**src/rtl/clk_div_pkg.sv**
```systemverilog
// Shared constants and types for the multi-channel clock/tick divider.
// Latency: n/a (package only).
// Backpressure: n/a (package only).
package clk_div_pkg;

    // Default period-counter width per channel
    localparam int CNT_W_DEF = 12;

    // Power-up divisor: period = DIV_DEF + 1 = 1563 cycles
    localparam int DIV_DEF = 'h61A;

    // Power-up high count per period
    localparam int HIGH_DEF = 6;

    // One channel's configuration at the default counter width. Modules
    // built with a different CNT_W declare the same {div, high} layout
    // locally at their own width.
    typedef struct packed {
        logic [CNT_W_DEF-1:0] div;
        logic [CNT_W_DEF-1:0] high;
    } ch_cfg_t;

    // Width of a channel index; a single channel still gets a 1-bit index.
    function automatic int ch_idx_w(input int n);
        return (n > 1) ? $clog2(n) : 1;
    endfunction

endpackage

```
**src/rtl/clk_div_ch.sv**
```systemverilog
// One divider channel: period counter, active/pending config, registered outputs.
// Latency: outputs are registered, 1 cycle from en/sync/config to effect.
// Backpressure: none; config writes always accepted, applied only at a period boundary.
module clk_div_ch
    import clk_div_pkg::*;
#(
    parameter int CNT_W    = CNT_W_DEF,
    parameter int DIV_RST  = DIV_DEF,
    parameter int HIGH_RST = HIGH_DEF
) (
    input  logic             clk,
    input  logic             rst,
    input  logic             wr_en,
    input  logic [CNT_W-1:0] wr_div,
    input  logic [CNT_W-1:0] wr_high,
    input  logic             en,
    input  logic             sync,
    output logic             clk_out,
    output logic             tick,
    output logic             pend
);

    typedef struct packed {
        logic [CNT_W-1:0] div;
        logic [CNT_W-1:0] high;
    } cfg_t;

    localparam cfg_t CFG_RST = '{div: CNT_W'(DIV_RST), high: CNT_W'(HIGH_RST)};

    // cnt_q is the position of the cycle currently being presented on the
    // outputs; run_q says whether that cycle belonged to an enabled period.
    logic [CNT_W-1:0] cnt_q;
    logic [CNT_W-1:0] cnt_nxt;
    logic             run_q;
    cfg_t             act_q;
    cfg_t             pnd_q;
    cfg_t             act_nxt;
    cfg_t             pnd_nxt;
    logic             pend_q;
    logic             pend_nxt;
    logic             wrap;
    logic             restart;
    logic             apply;

    // Decide whether the next cycle starts a new period and what config it uses
    always_comb begin
        wrap    = run_q && (cnt_q == act_q.div);
        // A period starts on wrap, on sync, or on the first enabled cycle
        restart = en && (sync || !run_q || wrap);
        // While disabled the channel has no period to protect, so apply freely
        apply   = !en || restart;

        pnd_nxt = pnd_q;
        if (wr_en) begin
            pnd_nxt = '{div: wr_div, high: wr_high};
        end

        // Taking pnd_nxt (not pnd_q) lets a same-cycle write bypass to active
        act_nxt  = apply ? pnd_nxt : act_q;
        pend_nxt = apply ? 1'b0 : (pend_q || wr_en);

        // cnt never exceeds act_div, so the increment cannot overflow
        cnt_nxt = apply ? '0 : cnt_q + CNT_W'(1);
    end

    // State and output flops; outputs are derived from next-state so they
    // line up with the cycle the counter describes
    always_ff @(posedge clk) begin
        if (!rst) begin
            cnt_q   <= '0;
            run_q   <= 1'b0;
            act_q   <= CFG_RST;
            pnd_q   <= CFG_RST;
            pend_q  <= 1'b0;
            clk_out <= 1'b0;
            tick    <= 1'b0;
        end else begin
            cnt_q   <= cnt_nxt;
            run_q   <= en;
            act_q   <= act_nxt;
            pnd_q   <= pnd_nxt;
            pend_q  <= pend_nxt;
            clk_out <= en && (cnt_nxt < act_nxt.high);
            tick    <= en && (cnt_nxt == '0);
        end
    end

    assign pend = pend_q;

endmodule

```
**src/rtl/clk_div_gen.sv**
```systemverilog
// NCH-channel programmable clock/tick divider with glitch-free reconfiguration.
// Latency: 1 cycle from ch_en/sync to first tick; outputs fully registered.
// Backpressure: none; config writes to indices >= NCH are dropped.
module clk_div_gen #(
    parameter int NCH      = 2,
    parameter int CNT_W    = clk_div_pkg::CNT_W_DEF,
    parameter int DIV_DEF  = clk_div_pkg::DIV_DEF,
    parameter int HIGH_DEF = clk_div_pkg::HIGH_DEF
) (
    input  logic                                  clk,
    input  logic                                  rst,
    input  logic                                  cfg_we,
    input  logic [clk_div_pkg::ch_idx_w(NCH)-1:0] cfg_ch,
    input  logic [CNT_W-1:0]                      cfg_div,
    input  logic [CNT_W-1:0]                      cfg_high,
    input  logic [NCH-1:0]                        ch_en,
    input  logic                                  sync,
    output logic [NCH-1:0]                        clk_out,
    output logic [NCH-1:0]                        tick,
    output logic [NCH-1:0]                        pend
);

    localparam int CH_W = clk_div_pkg::ch_idx_w(NCH);

    logic [NCH-1:0] ch_we;

    // Decode the shared write strobe into per-channel strobes; an index with
    // no matching channel simply selects nothing
    always_comb begin
        ch_we = '0;
        for (int i = 0; i < NCH; i++) begin
            ch_we[i] = cfg_we && (cfg_ch == CH_W'(i));
        end
    end

    for (genvar g = 0; g < NCH; g++) begin : g_ch
        clk_div_ch #(
            .CNT_W    (CNT_W),
            .DIV_RST  (DIV_DEF),
            .HIGH_RST (HIGH_DEF)
        ) u_ch (
            .clk     (clk),
            .rst     (rst),
            .wr_en   (ch_we[g]),
            .wr_div  (cfg_div),
            .wr_high (cfg_high),
            .en      (ch_en[g]),
            .sync    (sync),
            .clk_out (clk_out[g]),
            .tick    (tick[g]),
            .pend    (pend[g])
        );
    end

endmodule

```
**config.mk**
```make
export PLATFORM = ihp-sg13g2
export DESIGN_NAME = clk_div_gen
export DESIGN_NICKNAME = d
export VERILOG_FILES = /design/src/rtl/clk_div_pkg.sv /design/src/rtl/clk_div_ch.sv /design/src/rtl/clk_div_gen.sv
export SDC_FILE = /design/constraint.sdc
export NUM_CORES = 1
export LEC_CHECK = 0
export ABC_AREA = 1
export BUFFER_PORTS_ARGS = -buffer_cell sg13g2_buf_1
export CAP_MARGIN = 15
export CORE_UTILIZATION = 40
export DETAILED_ROUTE_END_ITERATION = 6
export GPL_TIMING_DRIVEN = 0
export PLACE_DENSITY = 0.58
export SKIP_LAST_GASP = 1
export SLEW_MARGIN = 25
export SYNTH_ARGS = -nofsm -noshare
export SYNTH_HDL_FRONTEND = slang
export SYNTH_SLANG_ARGS = --single-unit
```
**constraint.sdc**
```tcl
create_clock -name clk -period 3.1 [get_ports clk]
set_input_delay 0.155 -clock clk [delete_from_list [all_inputs] [get_ports clk]]
set_output_delay 0.155 -clock clk [all_outputs]
set_load 0.005 [all_outputs]
```
==> results of run 1 <==
==> cells in the mapped netlist, drive strengths merged <==
cell	n
a21oi	19
nand4	1
inv	92
o21ai	50
nand3b	5
and2	8
nor2	105
nand2b	45
nor2b	14
xor2	11
nand2	115
nand3	26
mux2	7
xnor2	22
nor4	5
buf	37
a22oi	21
dfrbpq	128
nor3	15
tiehi	1
a21o	5
==> worst max-delay path, stage by stage, from the launching register on <==
cell and delay, ns:
dfrbpq_1 0.25, xnor2_1 0.12, nand2_1 0.06, nor3_1 0.09, nand3_1 0.20, nand2_2 0.17
buf_8 0.12, buf_1 0.16, buf_4 0.15, buf_1 0.16, buf_4 0.15, buf_1 0.19
o21ai_1 0.16, inv_1 0.05, o21ai_1 0.08, nor3_1 0.12, a21oi_2 0.09
==> per-stage QoR <==
stage,setup WS [ns],hold slack [ns],std cells
finish,0.6559,0.01237,975
global route,0.3640,0.009492,975
CTS,0.6015,0.0006142,973
detailed placement,0.6239,0.2885,922
global placement,1.194,0.2804,894
floorplan,1.503,0.2575,859
==> routing by layer <==
| metal | share of wire | vias to the layer above |
|---|---|---|
| Metal5 | 0 | - |
| Metal3 | 0.42 | 28 |
| Metal4 | 0.0070 | 0 |
| Metal2 | 0.57 | 2071 |
| Metal1 | - | 2762 |
==> final cells by class <==
class	count	area [sq um]	area share
Inverter	92	506.2	0.03515
Clock buffer	49	1504	0.1044
Sequential cell	128	6271	0.4354
Buffer	37	355.6	0.02469
Tie cell	128	929.0	0.06451
Timing Repair Buffer	67	522.5	0.03629
Multi-Input combinational cell	474	4313	0.2995
==> worst max-delay path by stage <==
stage	slack [ns]	start	to	cells past startpoint
after floorplan	1.50	g_ch[0].u_ch.cnt_q[0]	g_ch[0].u_ch.clk_out	19
after global placement	1.19	g_ch[0].u_ch.cnt_q[6]	g_ch[0].u_ch.clk_out	13
after detailed placement	0.62	g_ch[0].u_ch.cnt_q[6]	g_ch[0].u_ch.clk_out	16
after CTS	0.60	g_ch[0].u_ch.cnt_q[6]	g_ch[0].u_ch.clk_out	16
after global routing	0.36	g_ch[0].u_ch.cnt_q[6]	g_ch[0].u_ch.clk_out	16
final	0.66	g_ch[0].u_ch.cnt_q[6]	g_ch[0].u_ch.clk_out	16
==> power groups by stage <==
| stage | clock network (W) | registers [W] | logic [W] |
|---|---|---|---|
| 4_1_cts | 0.00217 | 0.00232 | 0.000230 |
| 6_report | 0.00214 | 0.00232 | 0.000230 |
| 2_1_floorplan | 0 | 0.00233 | 0.000158 |
| 5_1_grt | 0.00226 | 0.00233 | 0.000264 |
| 3_5_place_dp | 0 | 0.00234 | 0.000226 |
| 3_3_place_gp | 0 | 0.00234 | 0.000215 |
==> state kept, by name, summed over array words and instances, names as in the netlist <==
register / flops
g_ch.u_ch.act_q: 48
g_ch.u_ch.run_q: 2
g_ch.u_ch.pnd_q: 48
g_ch.u_ch.pend: 2
g_ch.u_ch.clk_out: 2
g_ch.u_ch.cnt_q: 24
g_ch.u_ch.tick: 2
==> logic make-up (layout without fill, tap and decap cells) <==
kind of cell,Yosys count,after routing,synth area share
AOI/OAI and AO/OA,95,95,0.08058
xor gates and xnor gates,33,33,0.04183
buffers and inverters,129,245,0.07526
DFF,128,128,0.5476
muxes,7,7,0.01109
other,1,128,0.0006338
and+or+nand+nor,339,339,0.2430
==> timing repair <==
action | CTS | global route
endpoints found under the hold margin | 2 | 2
resized for setup | 0 | 0
hold buffers | 2 | 2
==> impl_metrics.csv, run 1 <==
group,metric,value,unit
cells_and_area,finalNetCount,1008,
sta,period_needed,2.444,ns
drt,vias,4861,
drt,wl_metal2,11980,um
setup_path,arrival,2.69,ns
grt,track_usage,0.07000,
clocking,clockBufferDepth,3,
cells_and_area,fin_area,14400,sq um
power_and_ir_drop,clkPwrFrac,0.456,
clocking,tritoncts,"built",
setup_path,timing.rr.start,"g_ch[0].u_ch.cnt_q[6]",
cells_and_area,syn2layout_area_growth,25.74,%
run,drv_cap,0,
grt,grt_util_metal4,0,
logic_synthesis,synthTopCellsByArea,"dfrbpq_1, nand2_1, nor2_1",
sta,drv_fanout,1,
clocking,root_buffer,"buf_8",
logic_synthesis,syn-instance-count,732,
setup_path,end_kind,"register",
sta,fin_crit_sh,0.7884,
power_and_ir_drop,p_per_area,325.9,nW/um^2
logic_synthesis,yosys.area.top_type_share,0.5476,
floorplanning,taps,0,
power_and_ir_drop,peakVddDrop,5820,uV
sta,fmax,409.2,MHz
floorplanning,ios,37,
setup_path,cp.required,3.35,ns
drt,drt_pass1_iterations,4,
drt,first_iter_violations,144,
logic_synthesis,synth_cell_types,31,
setup_path,path_class,"reg -> reg",
clocking,cts-buffers-inserted,49,
grt,busiest_layer,"Metal2",
drt,drt-total-wl,20960,um
drt,drcViolationCount,0,
floorplanning,die_y,204.2,um
grt,grt_pass1_wl,32610,um
sta,skew,0.01330,ns
drt,wl_per_cell,21.50,um
clocking,clkSinkCount,128,
drt,ant_nets,0,
clocking,cts_setup_buffers,0,
logic_synthesis,ys_seq_area_frac,0.5476,
power_and_ir_drop,p_sw_frac,0.1652,
sta,slew_headroom,0.8853,
placed_design,gp_congestion,0.4475,
outcome,violations,"fanout limit",
power_and_ir_drop,total_power,0.004694,W
cells_and_area,fillers,1656,
cells_and_area,antenna_cells,0,
sta,fin_setup_tns,0,ns
placed_design,placed_area,12830,sq um
setup_path,crit_fanout,8,
power_and_ir_drop,p_int,0.003917,W
grt,grt_max_degree,17,
sta,finalSetupViolCount,0,
sta,hold_viol,0,
placed_design,io_buffers,35,
sta,tightestPinTransition,0.2876,ns
min_path,hp-start,"cfg_div[9]",
grt,antenna_found_initial,0,
clocking,clk_latency,0.37,ns
drt,wl_metal3,8831,um
logic_synthesis,synth_warnings,1,
power_and_ir_drop,p_sw,0.0007755,W
min_path,hold_depth,3,
setup_path,reg2reg_slack,0.66,ns
sta,rsz0062_at_grt,"false",
drt,vias_per_cell,4.986,
grt,globalRoutemetal2Util,0.1783,
clocking,clkTransAtPathRegs,0.02,ns
sta,drv_slew,0,
power_and_ir_drop,combPwrFrac,0.049,
logic_synthesis,yosysTopAreaCell,"dfrbpq_1",
power_and_ir_drop,p_leak,923.8,nW
floorplanning,fp.dieW,204.2,um
grt,first_global_vias,4949,
power_and_ir_drop,seqPwrFrac,0.495,
min_path,hp-class,"in -> reg",
drt,wl_metal4,146,um
placed_design,hpwl,16300,um
setup_path,timing.rr.end,"g_ch[0].u_ch.clk_out",
cells_and_area,drive_gt1_frac,0.08821,
clocking,htreeDepth,5,
setup_path,worstSetupStartpointType,"register",
cells_and_area,finish.utilization,0.5139,
outcome,status,"finished, violations left",
logic_synthesis,ys_seq_elements,128,
logic_synthesis,syn-mean-instance-area,15.65,sq um
min_path,worstHoldEndpoint,"g_ch[1].u_ch.pnd_q[21]",
grt,gr-total-overflow,0,
grt,metal3_usage,0.1092,
setup_path,worstRegToRegCells,16,
floorplanning,core-area,28020,sq um
logic_synthesis,synth.cell_area,11450,sq um
floorplanning,rows,44,
floorplanning,dieArea,41700,sq um
floorplanning,start_util,0.4087,
cells_and_area,mostFrequentLayoutCells,"dfrbpq_1, tiehi, nand2_1, nor2_1, inv_1",
Power figures use the tool's default switching activity.
==> run 2: changes to the inputs <==
clock period = 2.3 ns   (was 3.1 ns; I/O delays follow)
==> impl_metrics.csv, run 2 (synthesis results as in run 1) <==
group,metric,value,unit
cells_and_area,fin_area,14550,sq um
cells_and_area,antenna_cells,0,
placed_design,placed_area,12830,sq um
outcome,status,"finished, violations left",
clocking,clk_latency,0.38,ns
clocking,htreeDepth,5,
drt,wl_metal2,12070,um
drt,drt-total-wl,21090,um
clocking,clkSinkCount,128,
sta,drv_slew,0,
setup_path,worstSetupStartpointType,"register",
sta,holdWs,0.01892,ns
floorplanning,core-area,28020,sq um
power_and_ir_drop,peakVddDrop,6600,uV
drt,drt_pass1_iterations,4,
drt,first_iter_violations,114,
setup_path,cp.required,2.55,ns
floorplanning,fp.dieW,204.2,um
sta,drv_fanout,1,
sta,rsz0062_at_grt,"false",
clocking,tritoncts,"built",
sta,period_needed,2.068,ns
drt,wl_per_cell,21.46,um
power_and_ir_drop,p_per_area,435.5,nW/um^2
cells_and_area,syn2layout_area_growth,27.03,%
floorplanning,start_util,0.4087,
setup_path,end_kind,"register",
sta,fmax,483.5,MHz
sta,fin_crit_sh,0.8992,
drt,ant_nets,0,
cells_and_area,finish.utilization,0.5192,
placed_design,place_ws,-0.1761,ns
power_and_ir_drop,total_power,0.006335,W
setup_path,path_class,"reg -> reg",
setup_path,reg2reg_slack,0.23,ns
floorplanning,die_y,204.2,um
cells_and_area,reg_top3,"g_ch.u_ch.act_q (48), g_ch.u_ch.pnd_q (48), g_ch.u_ch.cnt_q (24)",
outcome,violations,"fanout limit",
placed_design,hpwl,16300,um
clocking,cts-buffers-inserted,49,
setup_path,crit_fanout,8,
grt,grt_max_degree,17,
placed_design,gp_congestion,0.4475,
sta,slew_headroom,0.8884,
floorplanning,ios,37,
floorplanning,dieArea,41700,sq um
floorplanning,rows,44,
cells_and_area,multi_input_area,4329,sq um
drt,vias_per_cell,4.955,
grt,track_usage,0.07040,
placed_design,io_buffers,35,
setup_path,arrival,2.32,ns
sta,tightestPinTransition,0.2798,ns
grt,grt_pass1_wl,32820,um
grt,antenna_found_initial,0,
clocking,root_buffer,"buf_8",
drt,vias,4871,
cells_and_area,fillers,1651,
drt,wl_metal3,8838,um
sta,hold_viol,0,
cells_and_area,mostFrequentLayoutCells,"tiehi, dfrbpq_1, nand2_1, nor2_1, inv_1",
grt,gr-total-overflow,0,
sta,skew,0.01418,ns
drt,drcViolationCount,0,
sta,finalSetupViolCount,0,
cells_and_area,finalNetCount,1016,
clocking,clockBufferDepth,3,
floorplanning,taps,0,
cells_and_area,seq_area,6274,sq um
drt,wl_metal4,179,um
sta,layout_setup_ws,0.2318,ns
power_and_ir_drop,p_leak,916.8,nW
cells_and_area,drive_gt1_frac,0.09868,
run,drv_cap,0,
grt,first_global_vias,4993,
cells_and_area,final_common_cell,"tiehi",
clocking,clkTransAtPathRegs,0.02,ns
min_path,hp-class,"in -> reg",
## run 2: final timing paths
kind / to / start / cells past startpoint
worst max-delay path: g_ch[1].u_ch.clk_out / g_ch[1].u_ch.cnt_q[8] / 17
worst min-delay path: g_ch[1].u_ch.pnd_q[23] / cfg_div[11] / 4
worst max register to register: g_ch[1].u_ch.clk_out / g_ch[1].u_ch.cnt_q[8] / 17
worst min register to register: g_ch[0].u_ch.pend / g_ch[0].u_ch.pend / 2
## run 2: stage by stage
| stage | instances | setup TNS (ns) |
|---|---|---|
| floorplan | 859 | 0 |
| global placement | 894 | 0 |
| detailed placement | 922 | -0.3568 |
| CTS | 982 | 0 |
| global route | 983 | 0 |
| finish | 983 | 0 |
## run 2: report_power, final
part / switching [W] / total [W] / internal [W]
Sequential: 0.0000255 / 0.00313 / 0.00310
Combinational: 0.000192 / 0.000317 / 0.000125
Clock: 0.000830 / 0.00289 / 0.00206
## run 2: area by class of cell
type                            instances  share of cell area
Multi-Input combinational cell        474              0.2976
Buffer                                 37             0.02444
Clock buffer                           49              0.1034
Inverter                               92             0.03480
Sequential cell                       128              0.4313
Timing Repair Buffer                   75             0.04465
Tie cell                              128             0.06386
## run 2: critical path, stage by stage (launching register included)
cell and delay, ns:
dfrbpq_1 0.22, xnor2_1 0.12, nand2_1 0.06, nor2_1 0.07
nand3_1 0.08, buf_2 0.12, nand2_1 0.07, buf_4 0.11
buf_2 0.11, buf_2 0.11, buf_2 0.12, buf_4 0.11
buf_2 0.13, nand2_1 0.07, o21ai_1 0.08, nor2_1 0.09
nor4_2 0.17, a21oi_2 0.09
## run 2: layer usage
metal	share of wire	GRT usage	vias up
Metal3	0.42	0.1096	24
Metal2	0.57	0.1795	2072
Metal5	0	0	-
Metal1	-	-	2775
Metal4	0.0085	0	0
## run 2: timing repair
| action | in CTS | in global routing |
|---|---|---|
| endpoints found under the setup margin | 3 | 4 |
| setup buffers | 2 | 1 |
| endpoints found under the hold margin | 10 | 0 |
| pin swaps | 0 | 1 |
| resized for setup | 2 | 9 |
| hold buffers | 9 | 0 |
==> run 3: changes to the inputs <==
CORE_MARGIN = 25   (was default)
RECOVER_POWER = 25   (was default)
clock period = 2.7 ns   (was 2.3 ns; I/O delays follow)
==> impl_metrics.csv, run 3 (synthesis results as in run 1) <==
group,metric,value,unit
outcome,status,"finished, violations left",
outcome,violations,"fanout limit",
cells_and_area,antenna_cells,0,
sta,fmax,418.3,MHz
cells_and_area,mostFrequentLayoutCells,"dfrbpq_1, tiehi, nand2_1, nor2_1, buf_1",
sta,period_needed,2.391,ns
drt,drt_pass1_iterations,4,
sta,slew_headroom,0.8886,
sta,drv_fanout,1,
clocking,cts-buffers-inserted,49,
setup_path,arrival,2.64,ns
clocking,clockBufferDepth,3,
sta,fin_crit_sh,0.8855,
floorplanning,core-area,28020,sq um
drt,first_iter_violations,179,
grt,gr-total-overflow,0,
min_path,hold_depth,3,
clocking,clk_latency,0.37,ns
floorplanning,die_y,219.2,um
setup_path,worstRegToRegCells,16,
sta,drv_slew,0,
min_path,hp-class,"in -> reg",
setup_path,end_kind,"register",
floorplanning,fp.dieW,219.2,um
setup_path,worstSetupStartpointType,"register",
cells_and_area,drive_gt1_frac,0.08495,
sta,finalSetupViolCount,0,
clocking,root_buffer,"buf_8",
drt,ant_nets,0,
sta,tightestPinTransition,0.2794,ns
drt,vias,4902,
run,drv_cap,0,
placed_design,gp_congestion,0.4750,
sta,fin_setup_tns,0,ns
placed_design,io_buffers,35,
setup_path,crit_fanout,8,
grt,grt_max_degree,17,
drt,vias_per_cell,5.017,
clocking,cts_setup_buffers,0,
floorplanning,start_util,0.4087,
sta,skew,0.009747,ns
clocking,clkSinkCount,128,
cells_and_area,reg_top3,"g_ch.u_ch.act_q (48), g_ch.u_ch.pnd_q (48), g_ch.u_ch.cnt_q (24)",
floorplanning,ios,37,
setup_path,timing.rr.start,"g_ch[0].u_ch.cnt_q[6]",
grt,track_usage,0.06148,
clocking,clkTransAtPathRegs,0.02,ns
sta,rsz0062_at_grt,"false",
setup_path,path_class,"reg -> reg",
min_path,hp-start,"cfg_div[4]",
power_and_ir_drop,p_per_area,373.7,nW/um^2
grt,first_global_vias,5140,
power_and_ir_drop,peakVddDrop,3538,uV
clocking,tritoncts,"built",
cells_and_area,syn2layout_area_growth,25.98,%
grt,antenna_found_initial,0,
drt,wl_per_cell,21.73,um
drt,drt-total-wl,21230,um
setup_path,cp.required,2.95,ns
cells_and_area,finish.utilization,0.5149,
floorplanning,taps,0,
cells_and_area,finalNetCount,1010,
clocking,htreeDepth,5,
placed_design,hpwl,16660,um
sta,hold_viol,0,
power_and_ir_drop,total_power,0.005392,W
floorplanning,rows,44,
power_and_ir_drop,p_leak,928.7,nW
grt,grt_pass1_wl,33030,um
setup_path,setup.worst_path.start,"g_ch[0].u_ch.cnt_q[6]",
floorplanning,dieArea,48050,sq um
drt,drcViolationCount,0,
## run 3: cell count changes in the layout (fill, tap and decap cells not counted), sizes merged
cell	change
dlygate4sd3	-3
buf	-3
## run 3: cell type report
type / instances / area, sq um
clock buffers: 49 / 1504
flip-flops and latches: 128 / 6271
repair buffers: 69 / 555.2
tie cells: 128 / 929.0
fillers: 1633 / 13590
multi-input cells: 474 / 4313
plain buffers: 37 / 350.2
inverters: 92 / 506.2
## run 3: critical path, stage by stage, from the launching register on
cell and delay, ns:
dfrbpq_1 0.24, xnor2_1 0.12, nand2_1 0.06, nor3_1 0.09, nand3_1 0.20, nand2_2 0.16
buf_8 0.11, buf_1 0.15, buf_4 0.14, buf_1 0.16, buf_4 0.15, buf_1 0.19
o21ai_1 0.15, inv_1 0.05, o21ai_1 0.08, nor3_1 0.12, a21oi_2 0.08
## run 3: what timing repair did
item | 4_1_cts | 5_1_grt
hold buffers | 6 | 0
hold endpoints to repair | 6 | 0
gates resized for setup | 0 | 0
## run 3: where the power goes
| part | switching, W | internal, W | total (W) |
|---|---|---|---|
| clock network | 0.000708 | 0.00175 | 0.00246 |
| registers | 0.0000216 | 0.00264 | 0.00267 |
| logic | 0.000162 | 0.000102 | 0.000264 |
| total | 0.000892 | 0.00450 | 0.00539 |
## run 3: through the flow
stage	hold slack, ns	cell area, sq um	cells	setup slack (ns)
2_1_floorplan	0.2375	12370	859	1.103
3_3_place_gp	0.2841	12630	894	0.8194
3_5_place_dp	0.2851	12830	922	0.2605
4_1_cts	0.008223	14430	977	0.2549
5_1_grt	0.007879	14430	977	0.01457
6_report	0.02550	14430	977	0.3092
## run 3: worst paths after layout
check	slack, ns	to
min reg2reg	0.29	g_ch[1].u_ch.pend
min	0.03	g_ch[1].u_ch.pnd_q[16]
max reg2reg	0.31	g_ch[0].u_ch.clk_out
max	0.31	g_ch[0].u_ch.clk_out
## run 3: layer usage
metal   global-route usage  vias up  wire (um)
Metal3             0.09455       35       8852
Metal4           0.0006406        3        174
Metal2              0.1576     2091      12200
Metal1                   -     2773          -
Metal5                   0        -          7
